### src/rtl/mem_req_arbiter.sv
// Shares one AXI bridge between ICache refill, DCache refill and a one-deep DCache write buffer.
// Define ARB_FIXED_PRIO_EN for fixed DCache-first read arbitration; default is round-robin.
module mem_req_arbiter #(
    parameter int BLK_W = 128
) (
    input  logic             aclk,
    input  logic             aresetn,
    input  logic             ic_req,
    input  logic [31:0]      ic_addr,
    output logic             ic_gnt,
    output logic             ic_rvalid,
    output logic [BLK_W-1:0] ic_rdata,
    input  logic             dc_rreq,
    input  logic [31:0]      dc_raddr,
    output logic             dc_rgnt,
    output logic             dc_rvalid,
    output logic [BLK_W-1:0] dc_rdata,
    input  logic [3:0]       dc_wen,
    input  logic [31:0]      dc_waddr,
    input  logic [31:0]      dc_wdata,
    output logic             dc_wrdy,
    output logic             m_rreq,
    output logic [31:0]      m_raddr,
    input  logic             m_rrdy,
    input  logic             m_rvalid,
    input  logic [BLK_W-1:0] m_rdata,
    output logic [3:0]       m_wen,
    output logic [31:0]      m_waddr,
    output logic [31:0]      m_wdata,
    input  logic             m_wrdy,
    input  logic             m_wdone
);
    localparam int          OFF_W    = $clog2(BLK_W / 8);
    localparam logic [31:0] OFF_MASK = 32'((64'd1 << OFF_W) - 64'd1);

    typedef enum logic [1:0] {RD_IDLE, RD_ISSUE, RD_WAIT, RD_RESP} rd_state_t;
    typedef enum logic [1:0] {WB_EMPTY, WB_ISSUE, WB_WAIT} wb_state_t;

    rd_state_t          rd_state_q;
    wb_state_t          wb_state_q;
    logic               owner_dc_q;
    logic               ic_gnt_q, dc_rgnt_q, ic_rvalid_q, dc_rvalid_q;
    logic               m_rreq_q;
    logic [31:0]        m_raddr_q;
    logic [BLK_W-1:0]   ic_rdata_q, dc_rdata_q;
    logic [3:0]         m_wen_q;
    logic [31:0]        m_waddr_q, m_wdata_q;
    logic               dc_wrdy_q;

    logic               wb_take, wb_full, haz_valid;
    logic [31:0]        haz_addr, win_addr;
    logic               ic_elig, dc_elig, any_elig, pick_dc;

    // The hazard covers a write being accepted on this same edge, not only the buffered one.
    assign wb_full   = (wb_state_q != WB_EMPTY);
    assign wb_take   = !wb_full && (dc_wen != 4'h0);
    assign haz_valid = wb_full || wb_take;
    assign haz_addr  = wb_full ? m_waddr_q : dc_waddr;

    assign ic_elig  = ic_req  && !(haz_valid && (((ic_addr  ^ haz_addr) & ~OFF_MASK) == 32'h0));
    assign dc_elig  = dc_rreq && !(haz_valid && (((dc_raddr ^ haz_addr) & ~OFF_MASK) == 32'h0));
    assign any_elig = ic_elig || dc_elig;
    assign win_addr = pick_dc ? dc_raddr : ic_addr;

`ifdef ARB_FIXED_PRIO_EN
    assign pick_dc = dc_elig;
`else
    logic last_dc_q;  // 1 = DCache was granted last

    assign pick_dc = dc_elig && (!ic_elig || !last_dc_q);

    always_ff @(posedge aclk or negedge aresetn) begin
        if (!aresetn) begin
            last_dc_q <= 1'b1;
        end else if (rd_state_q == RD_IDLE && any_elig) begin
            last_dc_q <= pick_dc;
        end
    end
`endif

    always_ff @(posedge aclk or negedge aresetn) begin
        if (!aresetn) begin
            rd_state_q  <= RD_IDLE;
            owner_dc_q  <= 1'b0;
            ic_gnt_q    <= 1'b0;
            dc_rgnt_q   <= 1'b0;
            ic_rvalid_q <= 1'b0;
            dc_rvalid_q <= 1'b0;
            m_rreq_q    <= 1'b0;
            m_raddr_q   <= 32'h0;
            ic_rdata_q  <= '0;
            dc_rdata_q  <= '0;
        end else begin
            ic_gnt_q    <= 1'b0;
            dc_rgnt_q   <= 1'b0;
            ic_rvalid_q <= 1'b0;
            dc_rvalid_q <= 1'b0;
            case (rd_state_q)
                RD_IDLE: begin
                    if (any_elig) begin
                        rd_state_q <= RD_ISSUE;
                        owner_dc_q <= pick_dc;
                        ic_gnt_q   <= !pick_dc;
                        dc_rgnt_q  <= pick_dc;
                        m_rreq_q   <= 1'b1;
                        m_raddr_q  <= win_addr & ~OFF_MASK;
                    end
                end
                RD_ISSUE: begin
                    if (m_rrdy) begin
                        m_rreq_q   <= 1'b0;
                        rd_state_q <= RD_WAIT;
                    end
                end
                RD_WAIT: begin
                    // Only the owner's data register is written; the other keeps its last block.
                    if (m_rvalid) begin
                        rd_state_q <= RD_RESP;
                        if (owner_dc_q) begin
                            dc_rvalid_q <= 1'b1;
                            dc_rdata_q  <= m_rdata;
                        end else begin
                            ic_rvalid_q <= 1'b1;
                            ic_rdata_q  <= m_rdata;
                        end
                    end
                end
                default: rd_state_q <= RD_IDLE;
            endcase
        end
    end

    always_ff @(posedge aclk or negedge aresetn) begin
        if (!aresetn) begin
            wb_state_q <= WB_EMPTY;
            m_wen_q    <= 4'h0;
            m_waddr_q  <= 32'h0;
            m_wdata_q  <= 32'h0;
            dc_wrdy_q  <= 1'b1;
        end else begin
            case (wb_state_q)
                WB_EMPTY: begin
                    if (wb_take) begin
                        wb_state_q <= WB_ISSUE;
                        m_wen_q    <= dc_wen;
                        m_waddr_q  <= dc_waddr;
                        m_wdata_q  <= dc_wdata;
                        dc_wrdy_q  <= 1'b0;
                    end
                end
                WB_ISSUE: begin
                    if (m_wrdy) begin
                        m_wen_q    <= 4'h0;
                        wb_state_q <= WB_WAIT;
                    end
                end
                WB_WAIT: begin
                    if (m_wdone) begin
                        wb_state_q <= WB_EMPTY;
                        dc_wrdy_q  <= 1'b1;
                    end
                end
                default: wb_state_q <= WB_EMPTY;
            endcase
        end
    end

    assign ic_gnt    = ic_gnt_q;
    assign dc_rgnt   = dc_rgnt_q;
    assign ic_rvalid = ic_rvalid_q;
    assign dc_rvalid = dc_rvalid_q;
    assign ic_rdata  = ic_rdata_q;
    assign dc_rdata  = dc_rdata_q;
    assign m_rreq    = m_rreq_q;
    assign m_raddr   = m_raddr_q;
    assign m_wen     = m_wen_q;
    assign m_waddr   = m_waddr_q;
    assign m_wdata   = m_wdata_q;
    assign dc_wrdy   = dc_wrdy_q;

endmodule
### config.mk
export PLATFORM = asap7
export DESIGN_NAME = mem_req_arbiter
export DESIGN_NICKNAME = d
export VERILOG_FILES = /design/src/rtl/mem_req_arbiter.sv
export SDC_FILE = /design/constraint.sdc
export NUM_CORES = 1
export LEC_CHECK = 0
export BUFFER_PORTS_ARGS = -buffer_cell BUFx2_ASAP7_75t_R
export CORE_MARGIN = 1
export CORE_UTILIZATION = 55
export CORNER = BC
export CTS_CLUSTER_SIZE = 25
export DETAILED_ROUTE_END_ITERATION = 10
export MAX_ROUTING_LAYER = M5
export PLACE_DENSITY = 0.88
export SLEW_MARGIN = 20
export SYNTH_ARGS = -nofsm -noshare
export SYNTH_HDL_FRONTEND = slang
export SYNTH_SLANG_ARGS = --single-unit
### constraint.sdc
# times in ps, capacitances in fF
create_clock -name aclk -period 890 [get_ports aclk]
set_input_delay 44.5 -clock aclk [delete_from_list [all_inputs] [get_ports aclk]]
set_output_delay 44.5 -clock aclk [all_outputs]
set_load 2 [all_outputs]
==> flow_summary.toml, run 1 <==
[cells_and_area]
seqCellArea_sq_um = 138
drive_above_1_share = 0.363
num-nets-final = 3298
diodes = 0
stdcell_count = 3195
n_fill_cell = 1620
multi_input_area_sq_um = 86.9
area_delta_synth_final_pct = 36.5

[floorplan]
coreArea_sq_um = 449
dieArea_sq_um = 547
die_h_um = 23.4
start_util = 0.561
rows = 78
pin_count = 630
die_w_um = 23.4

[outcome]
run_status = "complete, no violations"

[synthesis]
syn_inst = 1774
yosysMostFrequentCell = "INVx1"
async_flop_share = 1.00
yosysWarningCount = 1
ys.flop_type = "DFFASRHQNx1"
postSynthAreaPerCell_sq_um = 0.142
synthDistinctLibCells = 34
synth_top_area_share = 0.548
synth-seq-cells = 364
synth_top_cell_by_area = "DFFASRHQNx1"
syn_area_sq_um = 252
ys_seq_area_frac = 0.548
synth_common_cells = "390 x INVx1, 364 x DFFASRHQNx1, 332 x AO21x1"
ys_top_cells_by_area = "DFFASRHQNx1 55%, AO21x1 12%, AND3x1 8.2%, INVx1 6.8%, NOR2x1 4.6%"

[cts]
cts_tree = "done"
htreeDepth = 1
clkSinkCount = 364
cts_buffer_depth = 3
cts_resized = 0
postCtsSetupBuffers = 0
numCtsBuffers = 19
insertion_delay_ps = 69
clk_pin_slew_ps = 20
cts_root_buffer = "BUFx8"

[route]
drt_first_iter_violations = 730
wl_m4_mm = 1.71
drc_errors = 0
wirelength_mm = 8.49
via_per_inst = 7.35
first_pass_iters = 6
topRoutingLayerUsed = "M5"
vias = 23500
wl_m3_mm = 4.16
wl_per_cell_um = 2.66
wl_m2_mm = 2.14
postRouteAntennaNets = 0

[power]
power_frac_comb = 0.523
internal-power_w = 0.00211
leakagePower_nw = 158
pwr-share-clk = 0.124
p_seq_frac = 0.352
p_sw_frac = 0.392
powerDensity_mw_per_mm2 = 10100
ir_worst_vdd_mv = 5.54
p_sw_w = 0.00136

[global_routing]
grt_usage = 0.226
grt_pass1_wl_mm = 12.2
grt_pass1_vias = 20900
gr-total-overflow = 0
grt_max_degree = 186

[timing]
finalClockSkew_ps = 8.35
finalSetupViolations = 0
fmax_mhz = 1550
relSlewSlack = 0.295
final.min_clock_period_ps = 646
rsz0062_at_grt = "false"
tightestPinTransition_ps = 226
post-route-period-util = 0.726
totalNegativeSetupSlack_ps = 0
hold_viol_final = 0
slew_violations = 0

[critical_path]
critPathLaunchType = "flop"
cp_common_cell = "OR4x1"
crit_type = "flop to flop"
ff2ff_setup_slack_ps = 244
crit_arrival_ps = 709
slowest_stage = "NOR3x1"
rr_startpoint = "wb_state_q[0]"
crit_fanout = 82
path_cells = "BUFx3 > AND2x2 > OA211x2 > OR5x1 > OR4x1 > OR4x1 > AOI22x1 > NOR3x1 > AO222x2 > BUFx2"
cpPeakStageDelay_ps = 117
rr_worst_depth = 10
required_ps = 953
startpoint = "wb_state_q[0]"
r2r-end = "m_raddr[16]"
critPathCaptureType = "flop"

[placement]
gp_congestion = 0.695
numPortBuffers = 617
hpwl_mm = 5.28
placedCellCount = 2804

[min_path]
hold_depth = 3
min_path_type = "input port to flop"
worstHoldStart = "m_rdata[125]"
min_to = "dc_rdata[125]"

[run]
drv_cap = 0
per-stage QoR:
| stage | utilization | hold slack (ps) | area, sq um | setup slack [ps] | power (W) |
|---|---|---|---|---|---|
| 2_1_floorplan | - | 18.7 | 268 | 576 | 0.00241 |
| 3_3_place_gp | 0.687 | 38.4 | 309 | 288 | 0.00288 |
| 3_5_place_dp | 0.687 | 38.7 | 309 | 282 | 0.00291 |
| 4_1_cts | 0.758 | 0.00285 | 340 | 263 | 0.00339 |
| 5_1_grt | 0.765 | 0.0667 | 344 | 231 | 0.00355 |
| 6_report | 0.765 | 0.121 | 344 | 244 | 0.00347 |
routing by layer:
layer	track usage	vias up
M7	-	-
M6	-	0
M5	0.0574	0
M4	0.0846	471
M3	0.357	3237
M2	0.356	11900
M1	-	7853
cells in the final DEF, fill, tap and decap left out, types with 21 or more instances in the layout:
cell type,Yosys,layout
AND3x1,237,236
AO21x1,332,332
NOR2x1,133,133
AOI21x1,23,23
TIEHIx1,1,364
BUFx16f,0,22
AO222x2,29,29
BUFx2,101,973
OA21x2,21,21
INVx1,390,390
DFFASRHQNx1,364,364
logic make-up after synthesis:
family / count (synthesis) / share of synthesized area
buf+inv: 510 / 0.107
compound gates: 445 / 0.175
simple gates: 438 / 0.160
flops: 364 / 0.548
xor+xnor: 15 / 0.00955
other cells: 2 / 0.000347
how the worst max path moves through the flow:
stage	endpoint
6_report	m_raddr[16]
5_1_grt	m_raddr[16]
4_1_cts	m_raddr[10]
3_5_place_dp	m_raddr[18]
3_3_place_gp	m_raddr[14]
2_1_floorplan	m_raddr[10]
registers in the layout, indices dropped and copies added (netlist names):
signal,flops
m_rreq,1
ic_gnt,1
dc_wrdy,1
ic_rdata,128
m_wdata,32
rd_state_q,2
dc_rvalid,1
wb_state_q,2
m_waddr,32
m_raddr,28
dc_rdata,128
last_dc_q,1
dc_rgnt,1
ic_rvalid,1
m_wen,4
owner_dc_q,1
layout make-up:
class | instances | area share
Inverter | 390 | 0.0496
Tie cell | 368 | 0.0468
Timing Repair Buffer | 989 | 0.215
Sequential cell | 364 | 0.401
Multi-Input combinational cell | 898 | 0.253
Clock buffer | 25 | 0.0194
Clock inverter | 5 | 0.00153
Tap cell | 156 | 0.0132
power groups by stage:
stage	registers [W]	logic [W]	clock network, W
floorplan	0.00120	0.00121	0
global placement	0.00122	0.00166	0
detailed placement	0.00122	0.00168	0
CTS	0.00121	0.00175	0.000428
global route	0.00123	0.00187	0.000446
finish	0.00122	0.00182	0.000432
timing repair:
action,4_1_cts,5_1_grt
setup endpoints to repair,0,0
hold buffers,334,21
hold endpoints to repair,347,33
critical path, delay by kind of cell (launching register included):
| family | cells | cell delay, ps |
|---|---|---|
| and+or+nand+nor | 5 | 318 |
| AOI/OAI and AO/OA | 3 | 189 |
| buffers and inverters | 2 | 64 |
| DFF | 1 | 39 |
(Power assumes the default switching activity.)
==> inputs of run 2 (changes only) <==
--- a/config.mk
+++ b/config.mk
@@ -7,12 +7,12 @@
 export LEC_CHECK = 0
 export BUFFER_PORTS_ARGS = -buffer_cell BUFx2_ASAP7_75t_R
 export CORE_MARGIN = 1
-export CORE_UTILIZATION = 55
+export CORE_UTILIZATION = 48
 export CORNER = BC
 export CTS_CLUSTER_SIZE = 25
 export DETAILED_ROUTE_END_ITERATION = 10
 export MAX_ROUTING_LAYER = M5
-export PLACE_DENSITY = 0.88
+export PLACE_DENSITY = 0.82
 export SLEW_MARGIN = 20
 export SYNTH_ARGS = -nofsm -noshare
 export SYNTH_HDL_FRONTEND = slang
==> constraint.sdc (replaced) <==
# times in ps, capacitances in fF
create_clock -name aclk -period 550 [get_ports aclk]
set_input_delay 27.5 -clock aclk [delete_from_list [all_inputs] [get_ports aclk]]
set_output_delay 27.5 -clock aclk [all_outputs]
set_load 2 [all_outputs]
==> run 2 against run 1 <==
Against the previous run: sequential power up 64%; fmax grew 35%; wire length rose by 3.1%; largest cell class unchanged.
==> flow_summary.toml, run 2 (synthesized netlist as in run 1, its figures left out) <==
[outcome]
run_status = "complete, no violations"

[critical_path]
cp_common_cell = "OR5x1"
startpoint = "wb_state_q[0]"
required_ps = 602
slowest_stage = "NOR3x1"
crit_family = "simple AND/OR/NAND/NOR gates"
crit_arrival_ps = 529
crit_fanout = 51
rr_startpoint = "wb_state_q[0]"
path_cells = "BUFx3 > AOI211x1 > AO31x2 > OR5x1 > OR5x1 > OR5x1 > AND3x1 > NOR3x1 > AO222x2 > BUFx2"
path_buf_inv = 2
critPathLaunchType = "flop"
crit_type = "flop to flop"
cpPeakStageDelay_ps = 72
critPathCaptureType = "flop"

[min_path]
min_path_type = "input port to flop"
worstHoldStart = "m_rdata[48]"

[route]
postRouteAntennaNets = 0
first_pass_iters = 6
wl_per_cell_um = 2.47
vias = 24900
via_per_inst = 7.02
wirelength_mm = 8.75
drc_errors = 0
drt_first_iter_violations = 712

[timing]
slew_violations = 0
finalSetupViolations = 0
post-route-period-util = 0.867
hold_viol_final = 0
rsz0062_at_grt = "false"
tightestPinTransition_ps = 248
fmax_mhz = 2100
totalNegativeSetupSlack_ps = 0
whs_ps = 3.21
relSlewSlack = 0.224
final.min_clock_period_ps = 477
finalClockSkew_ps = 7.02

[floorplan]
die_h_um = 24.9
start_util = 0.486
rows = 84
pin_count = 630
coreArea_sq_um = 518
dieArea_sq_um = 620
die_w_um = 24.9

[power]
p_sw_w = 0.00226
p_seq_frac = 0.339
pwr-share-clk = 0.118
internal-power_w = 0.00363
p_sw_frac = 0.383
ir_worst_vdd_mv = 4.92
powerDensity_mw_per_mm2 = 16000
power_frac_comb = 0.543
leakagePower_nw = 171

[cts]
cts_root_buffer = "BUFx8"
cts_tree = "done"
cts_buffer_depth = 3
clkSinkCount = 364
insertion_delay_ps = 68
numCtsBuffers = 19
clk_pin_slew_ps = 15
htreeDepth = 1
postCtsSetupBuffers = 0

[cells_and_area]
area_delta_synth_final_pct = 46.2
seqCellArea_sq_um = 138
multi_input_area_sq_um = 86.9
diodes = 0
n_fill_cell = 1849
drive_above_1_share = 0.427
stdcell_count = 3547
mostFrequentLayoutCells = "1307 x BUFx2, 390 x INVx1, 364 x DFFASRHQNx1, 364 x TIEHIx1, 332 x AO21x1"
num-nets-final = 3637
layout_commonest_cell = "BUFx2"

[global_routing]
grt_pass1_wl_mm = 12.5
grt_max_degree = 115
grt_pass1_vias = 22200
grt_usage = 0.206
gr-total-overflow = 0

[placement]
gp_congestion = 0.690
hpwl_mm = 5.38
numPortBuffers = 617
placedCellCount = 2827

[run]
drv_cap = 0
## run 2: cell count changes in the layout (fill, tap and decap cells not counted), sizes merged
cell / before / now
BUF: 1014 / 1356
INV: 395 / 393
## run 2: path summary, 6_finish.rpt
check	end	slack, ps	cells after the start
worst max-delay path	m_raddr[4]	73	10
worst min-delay path	dc_rdata[48]	3	4
worst max register to register	m_raddr[4]	73	10
worst min register to register	m_rreq	39	1
max in group asynchronous	dc_wrdy	437	6
min in group asynchronous	ic_rdata[93]	8	5
## run 2: timing repair
action,CTS,global route
endpoints found under the setup margin,0,0
hold buffers,572,116
endpoints found under the hold margin,455,60
## run 2: routing by layer
| metal | wire length, um | global-route usage | up-vias |
|---|---|---|---|
| M6 | 0 | - | 0 |
| M1 | - | - | 8532 |
| M7 | 0 | - | - |
| M4 | 1730 | 0.0709 | 450 |
| M2 | 2300 | 0.336 | 12700 |
| M3 | 4300 | 0.330 | 3244 |
| M5 | 419 | 0.0377 | 0 |
## run 2: tightest hold or removal path: cells and delay by family
family                 cells  cell delay, ps
AO/OA/AOI/OAI              1              16
buffers and inverters      3              39
## run 2: power by group through the flow
stage / Sequential, W / Combinational (W) / Clock [W]
after detailed placement: 0.00200 / 0.00269 / 0
after CTS: 0.00198 / 0.00305 / 0.000690
after floorplan: 0.00195 / 0.00195 / 0
after global routing: 0.00201 / 0.00329 / 0.000714
final: 0.00200 / 0.00320 / 0.000694
after global placement: 0.00199 / 0.00267 / 0
## run 2: final cells by class
class | count | share of cell area
inverters | 390 | 0.0463
flip-flops and latches | 364 | 0.375
multi-input cells | 898 | 0.236
tie cells | 368 | 0.0437
well taps | 168 | 0.0133
clock buffers | 28 | 0.0189
repair buffers | 1328 | 0.266
clock inverters | 3 | 0.000594
## run 2: metrics by stage
stage	util	power [W]	worst slack [ps]	cell area, sq um
6_report	0.711	0.00589	73.0	368
4_1_cts	0.694	0.00572	90.2	359
5_1_grt	0.711	0.00602	63.9	368
3_3_place_gp	0.599	0.00466	116	310
2_1_floorplan	-	0.00390	236	268
3_5_place_dp	0.599	0.00470	108	310
==> inputs of run 3 (changes only) <==
--- a/config.mk
+++ b/config.mk
@@ -5,9 +5,10 @@
 export SDC_FILE = /design/constraint.sdc
 export NUM_CORES = 1
 export LEC_CHECK = 0
+export ABC_AREA = 1
 export BUFFER_PORTS_ARGS = -buffer_cell BUFx2_ASAP7_75t_R
 export CORE_MARGIN = 1
-export CORE_UTILIZATION = 48
+export CORE_UTILIZATION = 49
 export CORNER = BC
 export CTS_CLUSTER_SIZE = 25
 export DETAILED_ROUTE_END_ITERATION = 10
==> run 3 against run 2 <==
Against the previous run: register-to-register slack worse by 43 ps; first-iteration DRC count is 4.1% higher; core utilization increased by 1.2 points; die area is 8.4% higher; worst hold slack worse by 2.0 ps; combinational power up 21%; design area rose by 11%; largest power group unchanged; non-clock buffer count is 135 higher; global-route usage increased by 0.94 points; sequential share of layout area down 3.8 points.
==> flow_summary.toml, run 3 <==
[timing]
finalSetupViolations = 0
setup_ws_ps = 30.1
hold_viol_final = 0
relSlewSlack = 0.246
fmax_mhz = 1920
tightestPinTransition_ps = 241
finalClockSkew_ps = 10.2
slew_violations = 0
post-route-period-util = 0.945
totalNegativeSetupSlack_ps = 0
final.min_clock_period_ps = 520
rsz0062_at_grt = "false"

[critical_path]
crit_fanout = 72
rr_worst_depth = 16
critPathCaptureType = "flop"
required_ps = 605
cp_common_cell = "AOI21x1"
crit_type = "flop to flop"
r2r-end = "m_raddr[11]"
ff2ff_setup_slack_ps = 30
path_cells = "BUFx6f > AOI21x1 > INVx1 > AOI21x1 > NOR2x1 > NOR3x1 > NAND2x1 > NOR2x1 > AOI21x1 > BUFx3 > OAI21x1 > INVx2 > OAI21x1 > BUFx2 > NAND2x1 > BUFx2"
cpPeakStageDelay_ps = 73
critPathLaunchType = "flop"
crit_family = "buffers and inverters"
rr_startpoint = "wb_state_q[1]"
path_buf_inv = 6
cp.depth = 16
crit_arrival_ps = 574
slowest_stage = "INVx2"

[floorplan]
coreArea_sq_um = 567
die_h_um = 25.9
start_util = 0.495
pin_count = 630
die_w_um = 25.9
rows = 88
dieArea_sq_um = 673

[cells_and_area]
layout_commonest_cell = "BUFx2"
area_delta_synth_final_pct = 46.0
mostFrequentLayoutCells = "1442 x BUFx2, 455 x INVx1, 439 x NOR2x1"
design_area_sq_um = 410
diodes = 0
fin_util = 0.723
drive_above_1_share = 0.391
num-nets-final = 4141

[route]
via_per_inst = 6.88
wl_m4_mm = 1.85
wl_per_cell_um = 2.49
wl_m2_mm = 2.66
wirelength_mm = 10.1
postRouteAntennaNets = 0
vias = 27900
first_pass_iters = 4
drc_errors = 0
wl_m3_mm = 5.09
drt_first_iter_violations = 741

[synthesis]
ys_seq_area_frac = 0.492
async_flop_share = 1.00
ys.flop_type = "DFFASRHQNx1"
postSynthAreaPerCell_sq_um = 0.132
yosysMostFrequentCell = "INVx1"
synth_top_area_share = 0.492
synth_top_cell_by_area = "DFFASRHQNx1"
synth-seq-cells = 364
syn_inst = 2132
ys_top_cells_by_area = "DFFASRHQNx1 49%, NOR2x1 14%, AO21x1 10%, INVx1 7.1%, OAI21x1 6.1%"
synth_common_cells = "455 x INVx1, 440 x NOR2x1, 364 x DFFASRHQNx1"
yosysWarningCount = 1
synthDistinctLibCells = 24
syn_area_sq_um = 281

[cts]
htreeDepth = 1
cts_root_buffer = "BUFx8"
numCtsBuffers = 20
postCtsSetupBuffers = 0
cts_resized = 0
clk_pin_slew_ps = 16
insertion_delay_ps = 71
cts-hold-fix-buffers = 648
cts_buffer_depth = 3
cts_tree = "done"
clkSinkCount = 364

[global_routing]
grt_max_degree = 135
gr-total-overflow = 0
grt_pass1_vias = 24600
grt_usage = 0.215
grt_pass1_wl_mm = 14.1

[outcome]
run_status = "complete, no violations"

[placement]
gp_congestion = 0.689
numPortBuffers = 617
place_area_sq_um = 341
place_ws_ps = 91.9
hpwl_mm = 5.59

[power]
ir_worst_vdd_mv = 5.11
leakagePower_nw = 190
powerDensity_mw_per_mm2 = 16700

[min_path]
hold_depth = 6
min_to = "m_raddr[27]"
worstHoldStart = "dc_raddr[27]"
min_path_type = "input port to flop"

[run]
drv_cap = 0
-- run 3: cell type report --
class                           instances  area (sq um)
Tie cell                              368          16.1
Inverter                              458          20.1
Tap cell                              176          5.13
Timing Repair Buffer                 1463           108
Fill cell                            2026           157
Clock buffer                           30          7.79
Multi-Input combinational cell       1198           114
Sequential cell                       364           138
Clock inverter                          5         0.919
-- run 3: how the worst max path moves through the flow --
stage | start | to | slack (ps)
4_1_cts | wb_state_q[1] | m_raddr[9] | 90
3_5_place_dp | wb_state_q[1] | m_raddr[9] | 92
6_report | wb_state_q[1] | m_raddr[11] | 30
2_1_floorplan | wb_state_q[0] | m_raddr[13] | 253
3_3_place_gp | wb_state_q[1] | m_raddr[9] | 95
5_1_grt | wb_state_q[1] | m_raddr[11] | 24
-- run 3: cells by family after synthesis --
family                 synth area share
AO/OA/AOI/OAI                     0.207
AND/OR/NAND/NOR                   0.196
XOR/XNOR                        0.00343
flip-flops                        0.492
buffers and inverters             0.102
other                          0.000312
-- run 3: through the flow --
| stage | total power, W | hold slack, ps | instances |
|---|---|---|---|
| after floorplan | 0.00446 | 1.71 | 2498 |
| after global placement | 0.00532 | 38.7 | 3202 |
| after detailed placement | 0.00537 | 38.9 | 3202 |
| after CTS | 0.00651 | -28.0 | 3885 |
| after global routing | 0.00697 | -1.74 | 4062 |
| final | 0.00683 | 1.26 | 4062 |
-- run 3: per-layer routing --
metal	GRT usage	part of all wire	vias to the layer above
M1	-	-	9563
M2	0.340	0.26	14300
M3	0.349	0.50	3593
M4	0.0741	0.18	496
M5	0.0457	0.050	0
M6	-	0	0
M7	-	0	-
-- run 3: where the power goes --
| group | switching, W | internal [W] |
|---|---|---|
| logic | 0.00209 | 0.00178 |
| registers | 0.000438 | 0.00175 |
| clock network | 0.000373 | 0.000401 |
| total | 0.00290 | 0.00393 |
-- run 3: worst min-delay path, cell delays in order --
cell and delay [ps]:
BUFx2 12, INVx1 9, NOR2x1 10, OAI21x1 8, BUFx2 13, NAND2x1 5
